**src/rtl/uart_tx_sched_pkg.sv**
```systemverilog
// Shared definitions for the two-requester UART transmit scheduler.
// Holds the state encoding, the per-requester frame lengths and the retry timeout default.
package uart_tx_sched_pkg;

    typedef enum logic [1:0] {
        IDLE    = 2'd0,
        ISSUE   = 2'd1,
        WAIT_HI = 2'd2,
        WAIT_LO = 2'd3
    } sched_state_t;

    localparam int LEN_REQ0    = 1;
    localparam int LEN_REQ1    = 2;
    localparam int TIMEOUT_DEF = 4;

endpackage

```
**src/rtl/uart_tx_sched_rr_arb2.sv**
```systemverilog
// Two-way round-robin arbiter, purely combinational.
// On a tie the requester that did not win last time is chosen.
module rr_arb2 (
    input  logic [1:0] req,
    input  logic       last_grant,
    output logic       gnt_idx,
    output logic       gnt_vld
);

    always_comb begin
        gnt_vld = |req;
        if (req == 2'b11)
            gnt_idx = ~last_grant;
        else
            gnt_idx = req[1];
    end

endmodule

```
**src/rtl/uart_tx_sched.sv**
```systemverilog
// Shares one UART transmitter between a 1-byte and a 2-byte requester.
// Captures a frame round-robin, then strobes it out byte by byte, paced on TX_BUSY.
module uart_tx_sched
    import uart_tx_sched_pkg::*;
#(
    parameter int DATA_W  = 8,
    parameter int TIMEOUT = TIMEOUT_DEF
) (
    input  logic                CLK,
    input  logic                RST,
    input  logic                REQ0_VALID,
    input  logic [DATA_W-1:0]   REQ0_DATA,
    output logic                REQ0_ACK,
    input  logic                REQ1_VALID,
    input  logic [2*DATA_W-1:0] REQ1_DATA,
    output logic                REQ1_ACK,
    input  logic                TX_BUSY,
    output logic [DATA_W-1:0]   TX_P_DATA,
    output logic                TX_DATA_VALID,
    output logic                GRANT,
    output logic                SCHED_BUSY
);

    localparam int TMR_W = $clog2(TIMEOUT);

    sched_state_t        state;
    logic [2*DATA_W-1:0] shreg;
    logic [1:0]          byte_cnt;
    logic [TMR_W-1:0]    timer;
    logic                last_grant;
    logic                gnt_idx;
    logic                gnt_vld;

    rr_arb2 u_arb (
        .req        ({REQ1_VALID, REQ0_VALID}),
        .last_grant (last_grant),
        .gnt_idx    (gnt_idx),
        .gnt_vld    (gnt_vld)
    );

    always_ff @(posedge CLK or negedge RST) begin
        if (!RST) begin
            state         <= IDLE;
            shreg         <= '0;
            byte_cnt      <= '0;
            timer         <= '0;
            last_grant    <= 1'b1;
            TX_P_DATA     <= '0;
            TX_DATA_VALID <= 1'b0;
            REQ0_ACK      <= 1'b0;
            REQ1_ACK      <= 1'b0;
            GRANT         <= 1'b0;
            SCHED_BUSY    <= 1'b0;
        end else begin
            TX_DATA_VALID <= 1'b0;
            REQ0_ACK      <= 1'b0;
            REQ1_ACK      <= 1'b0;
            case (state)
                IDLE: begin
                    if (gnt_vld) begin
                        shreg      <= gnt_idx ? REQ1_DATA : {{DATA_W{1'b0}}, REQ0_DATA};
                        byte_cnt   <= gnt_idx ? 2'(LEN_REQ1) : 2'(LEN_REQ0);
                        GRANT      <= gnt_idx;
                        last_grant <= gnt_idx;
                        REQ0_ACK   <= ~gnt_idx;
                        REQ1_ACK   <= gnt_idx;
                        SCHED_BUSY <= 1'b1;
                        state      <= ISSUE;
                    end
                end
                ISSUE: begin
                    if (!TX_BUSY) begin
                        TX_P_DATA     <= shreg[DATA_W-1:0];
                        TX_DATA_VALID <= 1'b1;
                        timer         <= '0;
                        state         <= WAIT_HI;
                    end
                end
                WAIT_HI: begin
                    // A strobe the transmitter never acknowledged is re-issued, so
                    // consecutive strobes of the same byte sit TIMEOUT cycles apart.
                    if (TX_BUSY) begin
                        state <= WAIT_LO;
                    end else begin
                        timer <= timer + 1'b1;
                        if (timer == TMR_W'(TIMEOUT - 2))
                            state <= ISSUE;
                    end
                end
                WAIT_LO: begin
                    if (!TX_BUSY) begin
                        if (byte_cnt > 2'd1) begin
                            shreg    <= shreg >> DATA_W;
                            byte_cnt <= byte_cnt - 2'd1;
                            state    <= ISSUE;
                        end else begin
                            byte_cnt   <= '0;
                            SCHED_BUSY <= 1'b0;
                            state      <= IDLE;
                        end
                    end
                end
                default: state <= IDLE;
            endcase
        end
    end

endmodule

```
**config.mk**
```make
export PLATFORM = ihp-sg13g2
export DESIGN_NAME = uart_tx_sched
export DESIGN_NICKNAME = d
export VERILOG_FILES = /design/src/rtl/uart_tx_sched_pkg.sv /design/src/rtl/uart_tx_sched_rr_arb2.sv /design/src/rtl/uart_tx_sched.sv
export SDC_FILE = /design/constraint.sdc
export NUM_CORES = 1
export LEC_CHECK = 0
export ABC_AREA = 1
export BUFFER_PORTS_ARGS = -buffer_cell sg13g2_buf_2
export CAP_MARGIN = 20
export CORE_MARGIN = 20
export CORE_UTILIZATION = 40
export CTS_CLUSTER_SIZE = 6
export DETAILED_ROUTE_END_ITERATION = 16
export GPL_TIMING_DRIVEN = 1
export PLACE_DENSITY = 0.65
export SYNTH_ARGS = -nofsm -noshare
export SYNTH_HDL_FRONTEND = slang
export SYNTH_HIERARCHICAL = 1
export SYNTH_SLANG_ARGS = --single-unit
```
**constraint.sdc**
```tcl
create_clock -name CLK -period 0.85 [get_ports CLK]
set_input_delay 0.0425 -clock CLK [delete_from_list [all_inputs] [get_ports CLK]]
set_output_delay 0.0425 -clock CLK [all_outputs]
set_load 0.03 [all_outputs]
```
==> flow_summary.yaml, run 1 <==
status:
  outcome: "finished with violations"
  violations: "negative setup slack"
route:
  wl_metal4_um: 189
  antenna_left: 0
  viasPerCell: 5.055
  wirelength_metal2_mm: 3.314
  drt-total-wl_mm: 5.679
  via_count: 1476
  drt_iter0_markers: 55
  metal3_length_mm: 2.174
  dr.pass1.iters: 4
  routedWlPerCell_um: 19.45
  drc: 0
synthesis:
  synth_mux_area_frac: 0.04638
  synth_top_area_share: 0.5635
  synthTopCellsByCount: "nand2_1 (62), dfrbpq_1 (36), nand3_1 (27)"
  ys_top_cells_by_area: "dfrbpq_1 (56%), nand2_1 (14%), nand3_1 (7.8%)"
  avgSynthCellArea_um2: 16.39
  synthDistinctLibCells: 24
  synth-seq-cells: 36
  synth_comb_area_leader: "simple AND/OR/NAND/NOR gates"
  synth_nets: 220
  syn_inst: 191
  synth_simple_gate_area_frac: 0.2684
  yosysWarnings: 4
  yosys.area.top_type: "dfrbpq_1"
  ys_seq_area_frac: 0.5635
  ys.flop_type: "dfrbpq_1"
  synth-xor-area-share: 0.004638
  netlist_area_um2: 3130
  synth-compound-area-share: 0.06434
  yosysMostFrequentCell: "nand2_1"
power:
  leakage_uw: 0.2176
  clkPwrFrac: 0.122
  p_sw_uw: 1855
  intPower_uw: 4907
  ir_drop_mv: 31.40
  combPwrFrac: 0.360
  seqPwrFrac: 0.518
  switching_share: 0.2743
  cellPowerDensity_nw_per_um2: 1590
setup_path:
  rr_endpoint: "shreg[3]$_DFFE_PN0P_"
  path_class: "flip-flop to flip-flop"
  endpoint_kind: "flip-flop"
  worst-endpoint-required_ns: 0.96
  reg2reg_from: "state[0]$_DFFE_PN0P_"
  cp-startpoint: "state[0]$_DFFE_PN0P_"
  reg2reg_slack_ns: -0.03
  reg2regPathDepth: 8
  setup.worst_path.end: "shreg[3]$_DFFE_PN0P_"
  crit_fanout: 8
  worstPathArrival_ns: 0.99
  start_kind: "flip-flop"
floorplanning:
  die_area_um2: 16500
  die_w_um: 128.5
  rows: 22
  initial_core_util: 0.4285
  io_pins: 42
  fp.dieH_um: 128.5
  nWellTaps: 0
  core_area_um2: 7305
place:
  place.detailed.hpwl_mm: 4.451
  place_ws_ns: -0.05497
  gp_congestion: 0.4896
  io_buffers: 41
timing:
  post-route-min-period_ns: 0.8779
  worst_pin_slew_ns: 0.2093
  layout_setup_ws_ns: -0.02792
  whs_ns: 0.04494
  clock_skew_ns: 0.005587
  hold_viol_final: 0
  fin_crit_sh: 1.033
  max-slew-margin-rel: 0.9165
  drv_fanout: 0
  drv_slew: 0
  rsz0062_at_grt: "true"
  setup_viol: 10
  fmax_mhz: 1139
cts:
  h-tree-depth: 3
  path_clk_slew_ns: 0.04
  cts_made_buffers: 9
  cts-root-buf: "buf_4"
  insertion_delay_ns: 0.22
  clockBufferDepth: 2
  cts_tree: "built"
  cts_sinks: 36
global_route:
  grt_overflow_total: 0
  grt_pass1_vias: 1511
  grt_max_degree: 9
  antenna_found_initial: 0
  grt_pass1_wl_mm: 9.014
  grt.total_usage: 0.05128
final_layout:
  area_growth_pct: 35.88
  seq_area_um2: 1767
  drive_gt1_frac: 0.3116
  diodes: 0
  fillers: 407
  multi_input_area_um2: 1250
  finish.net_count: 316
hold_path:
  hold_class: "primary input to async pin"
run:
  drv_cap: 0
## critical path, stage by stage (launching register included)
cell and delay [ns]:
dfrbpq_2 0.20, buf_2 0.08, nor3_2 0.10, nor2_2 0.07, nand2_2 0.04, buf_2 0.10, buf_8 0.09, nand2_1 0.05
nand2_1 0.04
## what timing repair did
action / 4_1_cts / 5_1_grt
resized for setup: 13 / 12
hold buffers: 8 / 0
setup endpoints to repair: 18 / 31
setup buffers: 5 / 0
pin swaps: 10 / 2
endpoints found under the hold margin: 8 / 0
## cell type report
cell class | count | share of cell area
sequential | 36 | 0.4155
multi-input combinational | 135 | 0.2939
timing repair buffer | 91 | 0.2274
clock buffer | 12 | 0.03584
inverter | 14 | 0.02218
clock inverter | 4 | 0.005119
## layer usage
metal   up-vias  GRT usage  share of wire
Metal2      597     0.1422           0.58
Metal3       26    0.07168           0.38
Metal4        0          0          0.033
Metal5        -          0              0
Metal1      853          -              -
## cell usage in the layout (no fill, tap or decap), types with 8 or more instances in the layout
cell	n
buf_2	48
buf_1	29
buf_8	9
dlygate4sd3_1	8
nand2_2	8
inv_1	12
buf_4	9
nand3_1	27
dfrbpq_1	34
mux2_1	8
o21ai_1	13
nand2_1	57
## power by group through the flow
stage | Combinational, uW | Sequential, uW | Clock, uW
3_3_place_gp | 2110 | 3530 | 0
4_1_cts | 2380 | 3520 | 853
3_5_place_dp | 2120 | 3540 | 0
6_report | 2430 | 3510 | 823
5_1_grt | 2680 | 3570 | 918
2_1_floorplan | 1250 | 3700 | 0
## through the flow
| step | instances | power, uW | util | setup TNS, ns | area, um2 |
|---|---|---|---|---|---|
| after floorplan | 191 | 4945 | - | 0 | 3152 |
| after global placement | 264 | 5634 | 0.5186 | -0.4863 | 3788 |
| after detailed placement | 264 | 5664 | 0.5186 | -0.6149 | 3788 |
| after CTS | 293 | 6758 | 0.5765 | -0.03842 | 4211 |
| after global routing | 292 | 7162 | 0.5822 | -1.576 | 4253 |
| final | 292 | 6763 | 0.5822 | -0.1946 | 4253 |
## cell families after synthesis
group                     count (synthesis)
xor gates and xnor gates                  1
buffers and inverters                    20
and+or+nand+nor                         105
DFF                                      36
AOI/OAI and AO/OA                        21
muxes                                     8
## worst min-delay path by stage
stage                              from                    end  cells past startpoint
after floorplan                     RST      GRANT$_DFFE_PN0P_                      0
after global placement    REQ1_DATA[11]  shreg[11]$_DFFE_PN0P_                      3
after detailed placement  REQ1_DATA[15]  shreg[15]$_DFFE_PN0P_                      3
after CTS                           RST     REQ0_ACK$_DFF_PN0_                      1
after global routing                RST     REQ0_ACK$_DFF_PN0_                      1
final                               RST     REQ0_ACK$_DFF_PN0_                      1
## registers in the layout, indices dropped and copies added, names as in the netlist
| name | flops |
|---|---|
| REQ1_ACK | 1 |
| timer | 2 |
| last_grant | 1 |
| REQ0_ACK | 1 |
| shreg | 16 |
| GRANT | 1 |
| SCHED_BUSY | 1 |
| byte_cnt | 2 |
| state | 2 |
| TX_DATA_VALID | 1 |
| TX_P_DATA | 8 |
Power figures use the tool's default switching activity.
==> run 2, diff against run 1 <==
--- a/config.mk
+++ b/config.mk
@@ -8,12 +8,16 @@
 export ABC_AREA = 1
 export BUFFER_PORTS_ARGS = -buffer_cell sg13g2_buf_2
 export CAP_MARGIN = 20
+export CELL_PAD_IN_SITES_DETAIL_PLACEMENT = 1
+export CELL_PAD_IN_SITES_GLOBAL_PLACEMENT = 1
 export CORE_MARGIN = 20
-export CORE_UTILIZATION = 40
+export CORE_UTILIZATION = 38
 export CTS_CLUSTER_SIZE = 6
 export DETAILED_ROUTE_END_ITERATION = 16
+export GPL_ROUTABILITY_DRIVEN = 1
 export GPL_TIMING_DRIVEN = 1
-export PLACE_DENSITY = 0.65
+export PLACE_DENSITY_LB_ADDON = 0.1
+export RECOVER_POWER = 50
 export SYNTH_ARGS = -nofsm -noshare
 export SYNTH_HDL_FRONTEND = slang
 export SYNTH_HIERARCHICAL = 1
==> run 2 against run 1 <==
Against the previous run: the flow still finishes with violations (negative setup slack); combinational power rose by 6%; register-to-register slack got worse by 0.04 ns; sequential cell count did not move; hold slack got worse by 0.035 ns; die area rose by 3.6%; count of clock-buffer cells in the layout did not move; critical path depth fell by 2; final cell count rose by 0.34%; first-iteration DRC count rose by 1.8%; worst setup slack got worse by 0.035 ns; wire length rose by 20%; critical path type unchanged; largest power group unchanged; highest routed layer unchanged.
==> flow_summary.yaml, run 2 (synthesis gave the netlist of run 1 again) <==
status:
  outcome: "finished with violations"
  violations: "negative setup slack"
final_layout:
  layout_commonest_cell: "nand2_1"
  final_cell_mix: "nand2_1 (57), buf_2 (45), dfrbpq_1 (34)"
  largest_reg_flops: 16
  fillers: 546
  drive_gt1_frac: 0.3174
  area_growth_pct: 36.52
  finish.net_count: 317
  reg.largest.list: "shreg (16), TX_P_DATA (8)"
  top_register: "shreg"
  final_util: 0.5446
  diodes: 0
power:
  ir_drop_mv: 8.627
  leakage_uw: 0.2218
  cellPowerDensity_nw_per_um2: 1625
setup_path:
  max_stage_delay_ns: 0.20
  cpMaxStageDelayCell: "dfrbpq_2"
  path_cells: "nor3_1, nor2_2, nand2_2, buf_8, nand2_1, o21ai_1"
  endpoint_kind: "flip-flop"
  worst-endpoint-required_ns: 0.93
  crit_fanout: 8
  path_buf_inv: 1
  critical_path.top_delay_family: "simple AND/OR/NAND/NOR gates"
  path_class: "flip-flop to flip-flop"
  start_kind: "flip-flop"
  worstPathArrival_ns: 1.00
timing:
  fin_crit_sh: 1.074
  whs_ns: 0.009912
  worst_pin_slew_ns: 0.2569
  setup_viol: 23
  post-route-min-period_ns: 0.9132
  max-slew-margin-rel: 0.8975
  fmax_mhz: 1095
  drv_slew: 0
  rsz0062_at_grt: "true"
  clock_skew_ns: 0.005092
  layout_setup_ws_ns: -0.06319
  hold_viol_final: 0
  drv_fanout: 0
cts:
  h-tree-depth: 3
  path_clk_slew_ns: 0.04
  cts_tree: "built"
  cts_sinks: 36
  cts_made_buffers: 9
  insertion_delay_ns: 0.22
  clockBufferDepth: 2
  cts-root-buf: "buf_4"
global_route:
  grt_pass1_wl_mm: 10.50
  grt_pass1_vias: 1718
  antenna_found_initial: 0
  grt_overflow_total: 0
  grt_max_degree: 9
  grt.total_usage: 0.05558
floorplanning:
  die_w_um: 130.8
  io_pins: 42
  initial_core_util: 0.3989
  die_area_um2: 17100
  fp.dieH_um: 130.8
  rows: 23
  core_area_um2: 7845
  nWellTaps: 0
route:
  antenna_left: 0
  drc: 0
  dr.pass1.iters: 4
  via_count: 1551
  viasPerCell: 5.294
  drt-total-wl_mm: 6.829
  drt_iter0_markers: 56
  routedWlPerCell_um: 23.31
place:
  place_ws_ns: -0.06270
  place.detailed.hpwl_mm: 5.283
  gp_congestion: 0.5421
  io_buffers: 41
run:
  drv_cap: 0
hold_path:
  hold_class: "primary input to flip-flop"
==> run 2: changes by cell type in the layout (fill, tap and decap cells not counted) <==
cell,before,now
buf_4,9,14
nor2_1,3,2
buf_1,29,30
buf_2,48,45
nor3_2,2,1
dlygate4sd3_1,8,6
inv_4,2,3
nor3_1,0,1
nor2_2,4,5
inv_2,4,3
==> run 2: area by class of cell <==
cell class / count / area [um2] / share of cell area
clock buffers: 12 / 152.4 / 0.03567
clock inverters: 4 / 21.77 / 0.005096
inverters: 14 / 97.98 / 0.02293
multi-input cells: 135 / 1246 / 0.2917
flip-flops and latches: 36 / 1767 / 0.4136
repair buffers: 92 / 987.0 / 0.2310
==> run 2: power by group <==
group / switching (uW) / total (uW) / internal [uW]
logic: 1350 / 2580 / 1240
registers: 239 / 3520 / 3280
clock network: 405 / 846 / 441
==> run 2: final timing paths <==
check / from / endpoint / cells past startpoint / slack (ns)
setup / recovery: state[0]$_DFFE_PN0P_ / shreg[13]$_DFFE_PN0P_ / 6 / -0.06
hold / removal: REQ1_DATA[10] / shreg[10]$_DFFE_PN0P_ / 3 / 0.01
setup reg to reg: state[0]$_DFFE_PN0P_ / shreg[13]$_DFFE_PN0P_ / 6 / -0.06
hold reg to reg: shreg[8]$_DFFE_PN0P_ / shreg[8]$_DFFE_PN0P_ / 2 / 0.29
max in group asynchronous: RST / shreg[14]$_DFFE_PN0P_ / 2 / 0.42
min in group asynchronous: RST / shreg[8]$_DFFE_PN0P_ / 1 / 0.10
==> run 2: what timing repair did <==
item,in CTS,in global routing
setup buffers,4,9
hold buffers,5,1
gates resized for setup,11,16
endpoints found under the hold margin,5,1
endpoints found under the setup margin,27,32
pin swaps,7,9
==> run 2: worst min-delay path, cell delays in order <==
cell	delay (ns)
buf_2	0.06
nand2_1	0.05
o21ai_1	0.05
==> run 2: routing by layer <==
layer   routed length (um)  GRT usage
Metal2                3643     0.1358
Metal3                3127    0.09146
Metal4                  58  0.0005485
Metal5                   0          0
==> run 2: metrics by stage <==
step                setup TNS (ns)  instances  total power [uW]  instance area, um2
floorplan                        0        191              4945                3152
global placement          -0.05956        258              5668                3779
detailed placement         -0.7658        258              5753                3779
CTS                        -0.6912        283              6756                4121
global route                -2.879        293              7343                4273
finish                      -1.038        293              6944                4273
==> run 3, diff against run 2 <==
--- a/config.mk
+++ b/config.mk
@@ -14,9 +14,9 @@
 export CORE_UTILIZATION = 38
 export CTS_CLUSTER_SIZE = 6
 export DETAILED_ROUTE_END_ITERATION = 16
-export GPL_ROUTABILITY_DRIVEN = 1
+export GPL_ROUTABILITY_DRIVEN = 0
 export GPL_TIMING_DRIVEN = 1
-export PLACE_DENSITY_LB_ADDON = 0.1
+export PLACE_DENSITY = 0.76
 export RECOVER_POWER = 50
 export SYNTH_ARGS = -nofsm -noshare
 export SYNTH_HDL_FRONTEND = slang
==> run 3 against run 2 <==
Against the previous run: the flow still finishes with violations (negative setup slack); clock power up 2.5%; combinational power is essentially flat; hold slack improved by 0.028 ns; worst setup slack got worse by 0.036 ns; critical path depth grew 1.
==> flow_summary.yaml, run 3 (synthesis gave the netlist of run 1 again) <==
setup_path:
  crit_top_cell: "nand2_2"
  path_cells: "nand2_2, nor2b_2, inv_2, nand2_2, nand2_2, buf_8, o21ai_1"
  cpMaxStageDelayCell: "dfrbpq_2"
  endpoint_kind: "flip-flop"
  path_class: "flip-flop to flip-flop"
  max_stage_delay_ns: 0.21
  reg2reg_slack_ns: -0.1
  crit_fanout: 8
  start_kind: "flip-flop"
  worst-endpoint-required_ns: 0.94
  worstPathArrival_ns: 1.04
route:
  drc: 0
  routedWlPerCell_um: 22.87
  viasPerCell: 5.233
  drt_iter0_markers: 55
  wl_metal4_um: 60
  metal3_length_mm: 2.640
  via_count: 1549
  dr.pass1.iters: 4
  antenna_left: 0
  drt-total-wl_mm: 6.769
  wirelength_metal2_mm: 4.068
power:
  switching_share: 0.2935
  seqPwrFrac: 0.508
  combPwrFrac: 0.367
  clkPwrFrac: 0.125
  intPower_uw: 4902
  cellPowerDensity_nw_per_um2: 1610
  p_sw_uw: 2037
  ir_drop_mv: 32.55
  leakage_uw: 0.2186
status:
  violations: "negative setup slack"
  outcome: "finished with violations"
timing:
  fin_crit_sh: 1.116
  max-slew-margin-rel: 0.9066
  post-route-min-period_ns: 0.9488
  worst_pin_slew_ns: 0.2342
  drv_slew: 0
  rsz0062_at_grt: "true"
  layout_setup_ws_ns: -0.09885
  hold_viol_final: 0
  fmax_mhz: 1054
  drv_fanout: 0
  setup-tns-final_ns: -1.404
  clock_skew_ns: 0.006878
  setup_viol: 27
final_layout:
  fillers: 537
  area_growth_pct: 37.68
  layout_commonest_cell: "nand2_1"
  diodes: 0
  top_register: "shreg"
  final_cells: 296
  finish.net_count: 320
  drive_gt1_frac: 0.3480
  final_cell_mix: "nand2_1 (48), buf_2 (47), dfrbpq_1 (34), buf_1 (34), nand3_1 (27)"
  reg.largest.list: "shreg (16), TX_P_DATA (8)"
  largest_reg_flops: 16
floorplanning:
  nWellTaps: 0
  fp.dieH_um: 130.8
  io_pins: 42
  die_w_um: 130.8
  initial_core_util: 0.3989
  die_area_um2: 17100
  rows: 23
  core_area_um2: 7845
hold_path:
  hold_class: "primary input to flip-flop"
cts:
  cts_tree: "built"
  h-tree-depth: 3
  clockBufferDepth: 2
  insertion_delay_ns: 0.23
  cts_sinks: 36
  path_clk_slew_ns: 0.04
  cts_made_buffers: 9
  cts-root-buf: "buf_4"
run:
  drv_cap: 0
place:
  post-place-cells: 262
  io_buffers: 41
  place.detailed.hpwl_mm: 5.231
global_route:
  grt_pass1_wl_mm: 10.65
  grt.total_usage: 0.05675
  antenna_found_initial: 0
  grt_overflow_total: 0
  grt_max_degree: 9
  grt_pass1_vias: 1699
[run 3: layer usage]
metal   GRT usage  share of wire  vias to the layer above
Metal5          0              0                        -
Metal2     0.1596           0.60                      677
Metal3    0.07822           0.39                       13
Metal4          0         0.0089                        0
Metal1          -              -                      859
[run 3: worst paths after layout]
kind,startpoint,endpoint,depth (start not counted)
max in group asynchronous,RST,shreg[0]$_DFFE_PN0P_,3
min reg2reg,shreg[10]$_DFFE_PN0P_,shreg[10]$_DFFE_PN0P_,2
max reg2reg,state[0]$_DFFE_PN0P_,shreg[9]$_DFFE_PN0P_,7
min in group asynchronous,RST,TX_P_DATA[6]$_DFFE_PN0P_,1
max,state[0]$_DFFE_PN0P_,shreg[9]$_DFFE_PN0P_,7
min,REQ1_DATA[9],shreg[9]$_DFFE_PN0P_,3
[run 3: power groups by stage]
stage                     registers [uW]  clock network (uW)  logic (uW)
after floorplan                     3700                   0        1250
after global placement              3530                   0        2110
after detailed placement            3550                   0        2190
after CTS                           3530                 891        2450
after global routing                3580                 968        2820
final                               3530                 867        2550
[run 3: worst max-delay path: cells and delay by family (launching register included)]
family	cells	cell delay [ns]
AO/OA/AOI/OAI	1	0.12
buffers and inverters	2	0.16
flip-flops	1	0.21
AND/OR/NAND/NOR	4	0.32
[run 3: metrics by stage]
stage,util,setup WS (ns),instance area [um2],hold slack (ns),total power (uW)
2_1_floorplan,-,0.002842,3152,0.1395,4945
3_3_place_gp,0.4854,-0.04493,3808,0.2179,5642
3_5_place_dp,0.4854,-0.1014,3808,0.2200,5736
4_1_cts,0.5426,-0.07872,4257,0.0008059,6877
5_1_grt,0.5493,-0.1675,4309,0.02292,7372
6_report,0.5493,-0.09885,4309,0.03742,6939
[run 3: final cells by class]
cell class	instances	area, um2	share of cell area
repair buffers	95	983.4	0.2282
inverters	14	92.53	0.02147
multi-input cells	135	1292	0.2998
clock inverters	4	21.77	0.005053
flip-flops and latches	36	1767	0.4101
clock buffers	12	152.4	0.03537
[run 3: what timing repair did]
item / 4_1_cts / 5_1_grt
resized for setup: 22 / 11
pin swaps: 8 / 6
setup endpoints to repair: 27 / 31
hold buffers: 6 / 1
hold endpoints to repair: 6 / 1
setup buffers: 9 / 6
